### config.mk
export PLATFORM = ihp-sg13g2
export DESIGN_NAME = fetch_unit
export DESIGN_NICKNAME = d
export VERILOG_FILES = /design/src/rtl/riscv_pkg.sv /design/src/rtl/fetch_skid_buffer.sv /design/src/rtl/fetch_unit.sv
export SDC_FILE = /design/constraint.sdc
export NUM_CORES = 1
export LEC_CHECK = 0
export BUFFER_PORTS_ARGS = -buffer_cell sg13g2_buf_4
export CORE_MARGIN = 20
export CORE_UTILIZATION = 55
export CTS_BUF_LIST = sg13g2_buf_4 sg13g2_buf_8
export CTS_CLUSTER_DIAMETER = 150
export DETAILED_ROUTE_END_ITERATION = 6
export PLACE_DENSITY = 0.78
export SLEW_MARGIN = 20
export SYNTH_ARGS = -nofsm -noshare
export SYNTH_HDL_FRONTEND = slang
export SYNTH_SLANG_ARGS = --single-unit
### constraint.sdc
create_clock -name clk -period 1.5 [get_ports clk]
set_input_delay 0 -clock clk [delete_from_list [all_inputs] [get_ports clk]]
set_output_delay 0 -clock clk [all_outputs]
set_load 0.02 [all_outputs]
### src/rtl/riscv_pkg.sv
// Shared fetch-path definitions: datapath width, instruction size, fetch FSM
// state encoding and the buffered fetch-word layout.
package riscv_pkg;

  localparam int unsigned XLEN        = 32;
  localparam int unsigned INSTR_BYTES = 4;

  typedef enum logic [1:0] {
    RUN  = 2'd0,
    HOLD = 2'd1,
    TRAP = 2'd2
  } fetch_state_t;

  // One buffered fetch result: instruction word plus the address it came from.
  typedef struct packed {
    logic [XLEN-1:0] instr;
    logic [XLEN-1:0] pc;
  } fetch_word_t;

  // Sequential successor address; wraps naturally at the top of the space.
  function automatic logic [XLEN-1:0] next_pc(input logic [XLEN-1:0] pc);
    return pc + XLEN'(INSTR_BYTES);
  endfunction

endpackage

### src/rtl/fetch_skid_buffer.sv
// Two-entry FIFO holding fetched {instr, pc} words between the RAM return
// path and decode. Flush empties it on the next edge and wins over push/pop.
module fetch_skid_buffer
  import riscv_pkg::*;
(
  input  logic              clk,
  input  logic              rst_n,
  input  logic              flush,
  input  logic              push,
  input  logic [2*XLEN-1:0] push_data,
  input  logic              pop,
  output logic [2*XLEN-1:0] pop_data,
  output logic              full,
  output logic              empty
);

  logic [2*XLEN-1:0] mem_q [2];
  logic [2*XLEN-1:0] mem_d [2];
  logic              rd_ptr_q, rd_ptr_d;
  logic              wr_ptr_q, wr_ptr_d;
  logic [1:0]        count_q, count_d;
  logic              do_push, do_pop;

  // Next-state for storage, pointers and occupancy.
  always_comb begin
    do_pop   = pop && (count_q != 2'd0);
    do_push  = push && ((count_q != 2'd2) || do_pop);
    mem_d    = mem_q;
    rd_ptr_d = rd_ptr_q;
    wr_ptr_d = wr_ptr_q;
    count_d  = count_q;
    if (flush) begin
      rd_ptr_d = 1'b0;
      wr_ptr_d = 1'b0;
      count_d  = 2'd0;
    end else begin
      if (do_push) begin
        mem_d[wr_ptr_q] = push_data;
        wr_ptr_d        = ~wr_ptr_q;
      end
      if (do_pop) begin
        rd_ptr_d = ~rd_ptr_q;
      end
      if (do_push && !do_pop) begin
        count_d = count_q + 2'd1;
      end else if (do_pop && !do_push) begin
        count_d = count_q - 2'd1;
      end
    end
  end

  // Storage and pointer registers.
  always_ff @(posedge clk or negedge rst_n) begin
    if (!rst_n) begin
      for (int unsigned i = 0; i < 2; i++) begin
        mem_q[i] <= '0;
      end
      rd_ptr_q <= 1'b0;
      wr_ptr_q <= 1'b0;
      count_q  <= 2'd0;
    end else begin
      for (int unsigned i = 0; i < 2; i++) begin
        mem_q[i] <= mem_d[i];
      end
      rd_ptr_q <= rd_ptr_d;
      wr_ptr_q <= wr_ptr_d;
      count_q  <= count_d;
    end
  end

  assign pop_data = mem_q[rd_ptr_q];
  assign full     = (count_q == 2'd2);
  assign empty    = (count_q == 2'd0);

endmodule

### src/rtl/fetch_unit.sv
// Instruction fetch unit: presents word addresses to the RAM, tracks the one
// outstanding read, buffers returned words in a 2-entry skid buffer and hands
// them to decode with valid/ready. Redirects flush everything and refetch.
// Optional feature macro: FETCH_MISALIGN_TRAP_EN (misaligned redirect traps;
// otherwise the low two target bits are forced to zero).
module fetch_unit
  import riscv_pkg::*;
#(
  parameter logic [XLEN-1:0] RESET_PC = 32'h0000_0000
) (
  input  logic            clk,
  input  logic            rst_n,
  output logic [XLEN-1:0] pc,
  input  logic [XLEN-1:0] instruction,
  input  logic            ram_stall,
  input  logic            redirect_valid,
  input  logic [XLEN-1:0] redirect_pc,
  output logic            if_valid,
  input  logic            if_ready,
  output logic [XLEN-1:0] if_instr,
  output logic [XLEN-1:0] if_pc,
  output logic            trap_fetch
);

  fetch_state_t    state_q, state_d;
  logic [XLEN-1:0] pc_q, pc_d;
  logic [XLEN-1:0] tag_q, tag_d;
  logic            inflight_q, inflight_d;
  logic            trap_q, trap_d;

  logic            fifo_push, fifo_pop, fifo_full, fifo_empty;
  fetch_word_t     push_word, head_word;
  logic [1:0]      occ_now, occ_after;
  logic            space_ok, issue;
  logic [XLEN-1:0] target;
  logic            misaligned;

`ifdef FETCH_MISALIGN_TRAP_EN
  assign target     = redirect_pc;
  assign misaligned = (redirect_pc[1:0] != 2'b00);
`else
  assign target     = redirect_pc & ~32'h0000_0003;
  assign misaligned = 1'b0;
`endif

  // Occupancy after this cycle's pop and pending capture; a new issue needs
  // one more slot, so it is allowed only while that total stays below two.
  // Counting the same-cycle pop is what sustains one word per cycle.
  always_comb begin
    occ_now   = {fifo_full, !fifo_full && !fifo_empty};
    occ_after = occ_now - {1'b0, fifo_pop} + {1'b0, inflight_q};
    space_ok  = (occ_after < 2'd2);
    // HOLD is recorded for visibility; issue re-evaluates stall and space
    // every cycle so leaving HOLD costs no bubble.
    issue     = (state_q != TRAP) && !ram_stall && space_ok && !redirect_valid;
  end

  // Next-state for pc, in-flight tracking and the fetch FSM.
  always_comb begin
    pc_d       = pc_q;
    tag_d      = tag_q;
    inflight_d = inflight_q;
    state_d    = state_q;
    trap_d     = trap_q;
    if (redirect_valid) begin
      pc_d       = target;
      inflight_d = 1'b0;
      state_d    = misaligned ? TRAP : RUN;
      trap_d     = misaligned;
    end else begin
      inflight_d = issue;
      if (issue) begin
        tag_d = pc_q;
        pc_d  = next_pc(pc_q);
      end
      if (state_q != TRAP) begin
        state_d = (ram_stall || !space_ok) ? HOLD : RUN;
      end
    end
  end

  // Fetch FSM and address registers.
  always_ff @(posedge clk or negedge rst_n) begin
    if (!rst_n) begin
      state_q    <= RUN;
      pc_q       <= RESET_PC;
      tag_q      <= '0;
      inflight_q <= 1'b0;
      trap_q     <= 1'b0;
    end else begin
      state_q    <= state_d;
      pc_q       <= pc_d;
      tag_q      <= tag_d;
      inflight_q <= inflight_d;
      trap_q     <= trap_d;
    end
  end

  // Capture returning RAM data with its address; decode pops the head.
  always_comb begin
    fifo_push       = inflight_q && !redirect_valid;
    fifo_pop        = !fifo_empty && if_ready;
    push_word.instr = instruction;
    push_word.pc    = tag_q;
  end

  fetch_skid_buffer u_skid (
    .clk       (clk),
    .rst_n     (rst_n),
    .flush     (redirect_valid),
    .push      (fifo_push),
    .push_data (push_word),
    .pop       (fifo_pop),
    .pop_data  (head_word),
    .full      (fifo_full),
    .empty     (fifo_empty)
  );

  assign pc         = pc_q;
  assign if_valid   = !fifo_empty;
  assign if_instr   = head_word.instr;
  assign if_pc      = head_word.pc;
  assign trap_fetch = trap_q;

endmodule
## After elaboration in Yosys (flattened, before gate mapping)

Cells that the tools add are included.

- Output and inout port bits: 98
- Input port bits: 69
- Bits in registers: 199
- Logic and storage cells: 74

- Equal/unequal tests: 3
- Bitwise logic cells: 5
- Muxes and demuxes: 19
- Order comparisons: 4
- Add/subtract/negate cells: 5
- Reductions and logical operators: 29

Operators by type and width:

| cell | count |
|---|---|
| two-way mux 64 bit | 4 |
| bitwise mux 128 bit | 1 |
| demux 64 bit (select 1 bit) | 1 |
| two-way mux 32 bit | 2 |
| adder 32 x 3 -> 32 bit, second input constant | 1 |
| logical AND 1 bit | 11 |
| two-way mux 2 bit | 5 |
| nonzero test 2 bit | 5 |
| logical NOT 1 bit | 7 |
| two-way mux 1 bit | 6 |
| >= comparator 2 bit, second input constant | 2 |
| != test 2 bit, second input constant | 2 |
| inverter 1 -> 2 bit | 2 |
| AND reduction 2 bit | 2 |
| inverter 1 bit | 3 |
| nonzero test 3 bit | 1 |
| adder 2 x 1 -> 2 bit | 1 |
| adder 2 x 1 -> 2 bit, second input constant | 1 |
| == test 2 bit, second input constant | 1 |
| logical NOT 2 bit | 1 |
| logical OR 1 bit | 2 |
| less-than comparator 2 x 1 -> 1 bit, second input constant | 1 |
| less-than comparator 2 bit, second input constant | 1 |
| subtractor 2 x 1 -> 2 bit | 1 |
| subtractor 2 x 1 -> 2 bit, second input constant | 1 |

## Longest topological paths before layout

- Word-level depth: 11
- Depth in mapped cells: 8
- Gate-level depth less buffers: 5

## By module

Synthesis repeated with hierarchy kept, for this count alone.

- Cells, all modules: 680
- Area, all modules: 16389.2 um2

Modules (own cells, without submodules):

| module | seq. area each (um2) | area an instance (um2) | cells an instance | times used |
|---|---|---|---|---|
| fetch_skid_buffer | 6466.5 | 10726.7 | 372 | 1 |
| fetch_unit | 2988.3 | 5662.5 | 308 | 1 |

## Worst setup path after synthesis

No wires, ideal clock.

- Path kind: register -> register
- Start: register pc_q[2] (netlist: pc[2])
- End: register pc_q[27] (netlist: pc[27])
- Data arrival time: 1199 ps
- Cell stages (with the launch flop): 8
- Clock period less this slack: 1317 ps
- Slack: 183 ps
- Required time: 1383 ps
- Path buffers: 2
- Setup time: 117 ps
- Cell sequence: dfrbpq_1 -> buf_16 -> nand4_1 -> or4_1 -> buf_8 -> nor4_2 -> xor2_1 -> mux2_1

- Word-level cells in the longest chain between the ends: 3

Ends and longest elaborated chain:

| what | RTL line | text |
|---|---|---|
| start: declaration | fetch_unit.sv:26 | `logic [XLEN-1:0] pc_q, pc_d;` |
| start signal: assignment | fetch_unit.sv:92 | `pc_q <= pc_d;` |
| adder 32 x 3 -> 32 bit | riscv_pkg.sv:22 | `return pc + XLEN'(INSTR_BYTES);` |
| two-way mux 32 bit | fetch_unit.sv:72 | `if (issue) begin` |
| two-way mux 32 bit | fetch_unit.sv:65 | `if (redirect_valid) begin` |

No other way between the ends. The select of a mux whose other input is x is not followed.
A chain may end at the register's enable or synchronous reset.

## Worst setup path in the final report

- Start: register u_skid.count_q[1]
- End: register u_skid.mem_q[27] in the netlist's numbering

- Word-level cells in the longest chain between the ends: 7
- Elaborated cells on any way between the ends: 9
- Those cells by class: eq/ne (1); reduce/logical (8)

Ends and longest elaborated chain:

| what | RTL line | text |
|---|---|---|
| start: declaration | fetch_skid_buffer.sv:21 | `logic [1:0] count_q, count_d;` |
| start signal: assignment | fetch_skid_buffer.sv:67 | `count_q <= count_d;` |
| logical NOT 2 bit | fetch_skid_buffer.sv:73 | `assign empty = (count_q == 2'd0);` |
| logical NOT 1 bit | fetch_unit.sv:102 | `fifo_pop = !fifo_empty && if_ready;` |
| logical AND 1 bit | fetch_unit.sv:102 |  |
| logical AND 1 bit | fetch_skid_buffer.sv:26 | `do_pop = pop && (count_q != 2'd0);` |
| logical OR 1 bit * | fetch_skid_buffer.sv:27 | `do_push = push && ((count_q != 2'd2) \|\| do_pop);` |
| logical AND 1 bit * | fetch_skid_buffer.sv:27 |  |
| AND reduction 2 bit (no line) * | - |  |
| end signal: indexed assignment | fetch_skid_buffer.sv:63 | `mem_q[i] <= mem_d[i];` |
| end: declaration | fetch_skid_buffer.sv:17 | `logic [2*XLEN-1:0] mem_q [2];` |

Mark *: on every way between the ends. The rest lies on a longest branch, timed or not.

==> flow_metrics.env <==
export IMPL_final_common_cell="mux2_1"
export IMPL_crit_family="buffers and inverters"
export IMPL_synth_area_per_cell_sq_um=24.73
export IMPL_worst_pin_slew_ns=0.2751
export IMPL_portBuffers=159
export IMPL_grt_pass1_wl_um=46580
export IMPL_synth_cell_types=30
export IMPL_fin_crit_sh_pct=94.25
export IMPL_worstSetupStartpointType="register"
export IMPL_antenna_diode_count=0
export IMPL_power_leakage_nw=664.6
export IMPL_num_rows=44
export IMPL_layout_drive_gt1_share_pct=26.07
export IMPL_layout_common_cells="mux2_1 (220), dfrbpq_1 (189), buf_4 (163)"
export IMPL_htreeDepth=5
export IMPL_drc_errors=0
export IMPL_fin_crit_ns=1.414
export IMPL_setup_violations=0
export IMPL_setup_tns_ns=0
export IMPL_status="complete, but fails checks"
export IMPL_ant_nets=0
export IMPL_cts_tree="built"
export IMPL_ys_warn_count=1
export IMPL_dpl_hpwl_um=22430
export IMPL_ir_drop_uv=5660
export IMPL_synth_area_sq_um=15750
export IMPL_syn2layout_area_growth_pct=32.08
export IMPL_cts_buffer_depth=3
export IMPL_num_tap_cells=0
export IMPL_ys_seq_area_share_pct=58.78
export IMPL_drv_cap=0
export IMPL_hold_viol_final=0
export IMPL_drt_first_pass_iters=4
export IMPL_worst_endpoint_required_ns=1.69
export IMPL_grt_usage_pct=9.086
export IMPL_path_cells="nand2b_1, o21ai_1, nor2_1, nand2_1, buf_2, buf_4, mux2_1"
export IMPL_cp_num_buf_inv=2
export IMPL_wl_per_cell_um=29.99
export IMPL_crit_fanout=7
export IMPL_yosys_register_bits=189
export IMPL_drv_fanout=1
export IMPL_crit_type="reg2reg"
export IMPL_worstHoldPathType="in2reg"
export IMPL_grt_pass1_vias=6525
export IMPL_viasPerCell=5.928
export IMPL_clock_fmax_mhz=707.4
export IMPL_routed_wl_um=29450
export IMPL_post_route_util_pct=74.03
export IMPL_cts_root_buf="buf_8"
export IMPL_grt_max_degree=17
export IMPL_die_x_um=209.2
export IMPL_cp_slowest_stage_delay_ns=0.26
export IMPL_syn_instance_count=637
export IMPL_failed_checks="fanout limit"
export IMPL_synth_flop_cell="dfrbpq_1"
export IMPL_cts_made_buffers=49
export IMPL_powerDensity_nw_per_um2=743.6
export IMPL_grt_overflow=0
export IMPL_cts_sinks=189
export IMPL_globalplace_congestion=0.5704
export IMPL_cp_arrival_ns=1.60
export IMPL_die_y_um=209.2
export IMPL_core_area_sq_um=28100
export IMPL_finClkSkew_ns=0.004819
export IMPL_antenna_found_initial=0
export IMPL_cts_clk_slew_worst_paths_ns=0.03
export IMPL_clock_latency_ns=0.31
export IMPL_initial_core_util_pct=56.05
export IMPL_slew_headroom_pct=89.03
export IMPL_vias=5821
export IMPL_whs_ns=0.07637
export IMPL_endpoint_kind="register"
export IMPL_slew_violations=0
export IMPL_pin_count=167
export IMPL_num_nets_final=1050
export IMPL_cp_slowest_cell="dfrbpq_1"
export IMPL_dieArea_sq_um=43780
export IMPL_drt_iter0_drc=227
## cells by family (layout without fill, tap and decap cells)
logic type                Yosys count  after routing  share of synthesized area (%)
AOI/OAI and AO/OA                  33             33                          1.935
xor gates and xnor gates           32             32                          2.949
buffers and inverters              54            395                          3.940
DFF                               189            189                          58.78
muxes                             220            220                          25.34
other                               1              5                        0.04608
and+or+nand+nor                   108            108                          7.004
## report_power, final
part / switching [mW] / total, mW / internal [mW]
combinational: 1.11 / 2.78 / 1.67
clock: 1.38 / 3.77 / 2.40
sequential: 0.479 / 8.92 / 8.44
## stage by stage
step | cell area, sq um | power, mW | cells | setup slack, ns
after floorplan | 15780 | 10.36 | 641 | 0.1833
after global placement | 18440 | 11.56 | 854 | 0.1380
after global routing | 20800 | 16.06 | 982 | -0.04716
final | 20800 | 15.47 | 982 | 0.08631
after detailed placement | 18440 | 11.67 | 854 | 0.07546
after CTS | 20670 | 15.55 | 971 | 0.06204
## Yosys cell counts (4+ instances only)
cell type | n | share of area (%)
o21ai_1 | 31 | 1.8
nor4_2 | 10 | 1.4
buf_4 | 17 | 1.6
buf_1 | 21 | 0.97
nor2_1 | 8 | 0.37
xor2_1 | 23 | 2.1
mux2_1 | 220 | 25
nand3_1 | 11 | 0.63
dfrbpq_1 | 189 | 59
buf_2 | 11 | 0.63
nand2_1 | 37 | 1.7
and3_1 | 4 | 0.32
nand2b_1 | 4 | 0.23
nand4_1 | 16 | 1.1
xnor2_1 | 9 | 0.83
## layout make-up
type	instances	area, sq um
clock inverters	3	16.33
tie cells	5	36.29
multi-input cells	393	5882
clock buffers	49	1156
flip-flops and latches	189	9259
fillers	1049	7298
repair buffers	342	4449
inverters	1	5.443
## sequential cells by signal, indices dropped and copies added, names as in the netlist
| name | flops |
|---|---|
| u_skid.rd_ptr_q | 1 |
| u_skid.mem_q | 124 |
| u_skid.wr_ptr_q | 1 |
| inflight_q | 1 |
| pc | 30 |
| u_skid.count_q | 2 |
| tag_q | 30 |
## metal layers
| metal | wire [um] | vias to the layer above | track usage [%] |
|---|---|---|---|
| Metal4 | 231 | 0 | 0 |
| Metal2 | 16070 | 2673 | 23.07 |
| Metal5 | 0 | - | 0 |
| Metal1 | - | 3102 | - |
| Metal3 | 13140 | 46 | 14.26 |
## final timing paths
check | start | end | slack, ns | cells past startpoint
max reg2reg | u_skid.count_q[1]$_DFFE_PN0P_ | u_skid.mem_q[27]$_DFFE_PN0P_ | 0.09 | 7
max | u_skid.count_q[1]$_DFFE_PN0P_ | u_skid.mem_q[27]$_DFFE_PN0P_ | 0.09 | 7
min | ram_stall | pc[21]$_DFFE_PN0P_ | 0.08 | 5
min reg2reg | u_skid.mem_q[75]$_DFFE_PN0P_ | u_skid.mem_q[75]$_DFFE_PN0P_ | 0.32 | 1
max in group asynchronous | rst_n | u_skid.mem_q[106]$_DFFE_PN0P_ | 0.60 | 5
min in group asynchronous | rst_n | u_skid.mem_q[21]$_DFFE_PN0P_ | 0.38 | 3
## tightest hold or removal path: cells and delay by family
| family | cells | cell delay [ns] |
|---|---|---|
| xor+xnor | 1 | 0.08 |
| compound gates | 2 | 0.13 |
| simple gates | 1 | 0.07 |
| buf+inv | 1 | 0.07 |
## what timing repair did
item | in CTS | in global routing
endpoints found under the setup margin | 0 | 34
setup buffers | 0 | 10
endpoints found under the hold margin | 97 | 5
hold buffers | 65 | 1
gates resized for setup | 0 | 9
(Power assumes the default switching activity.)
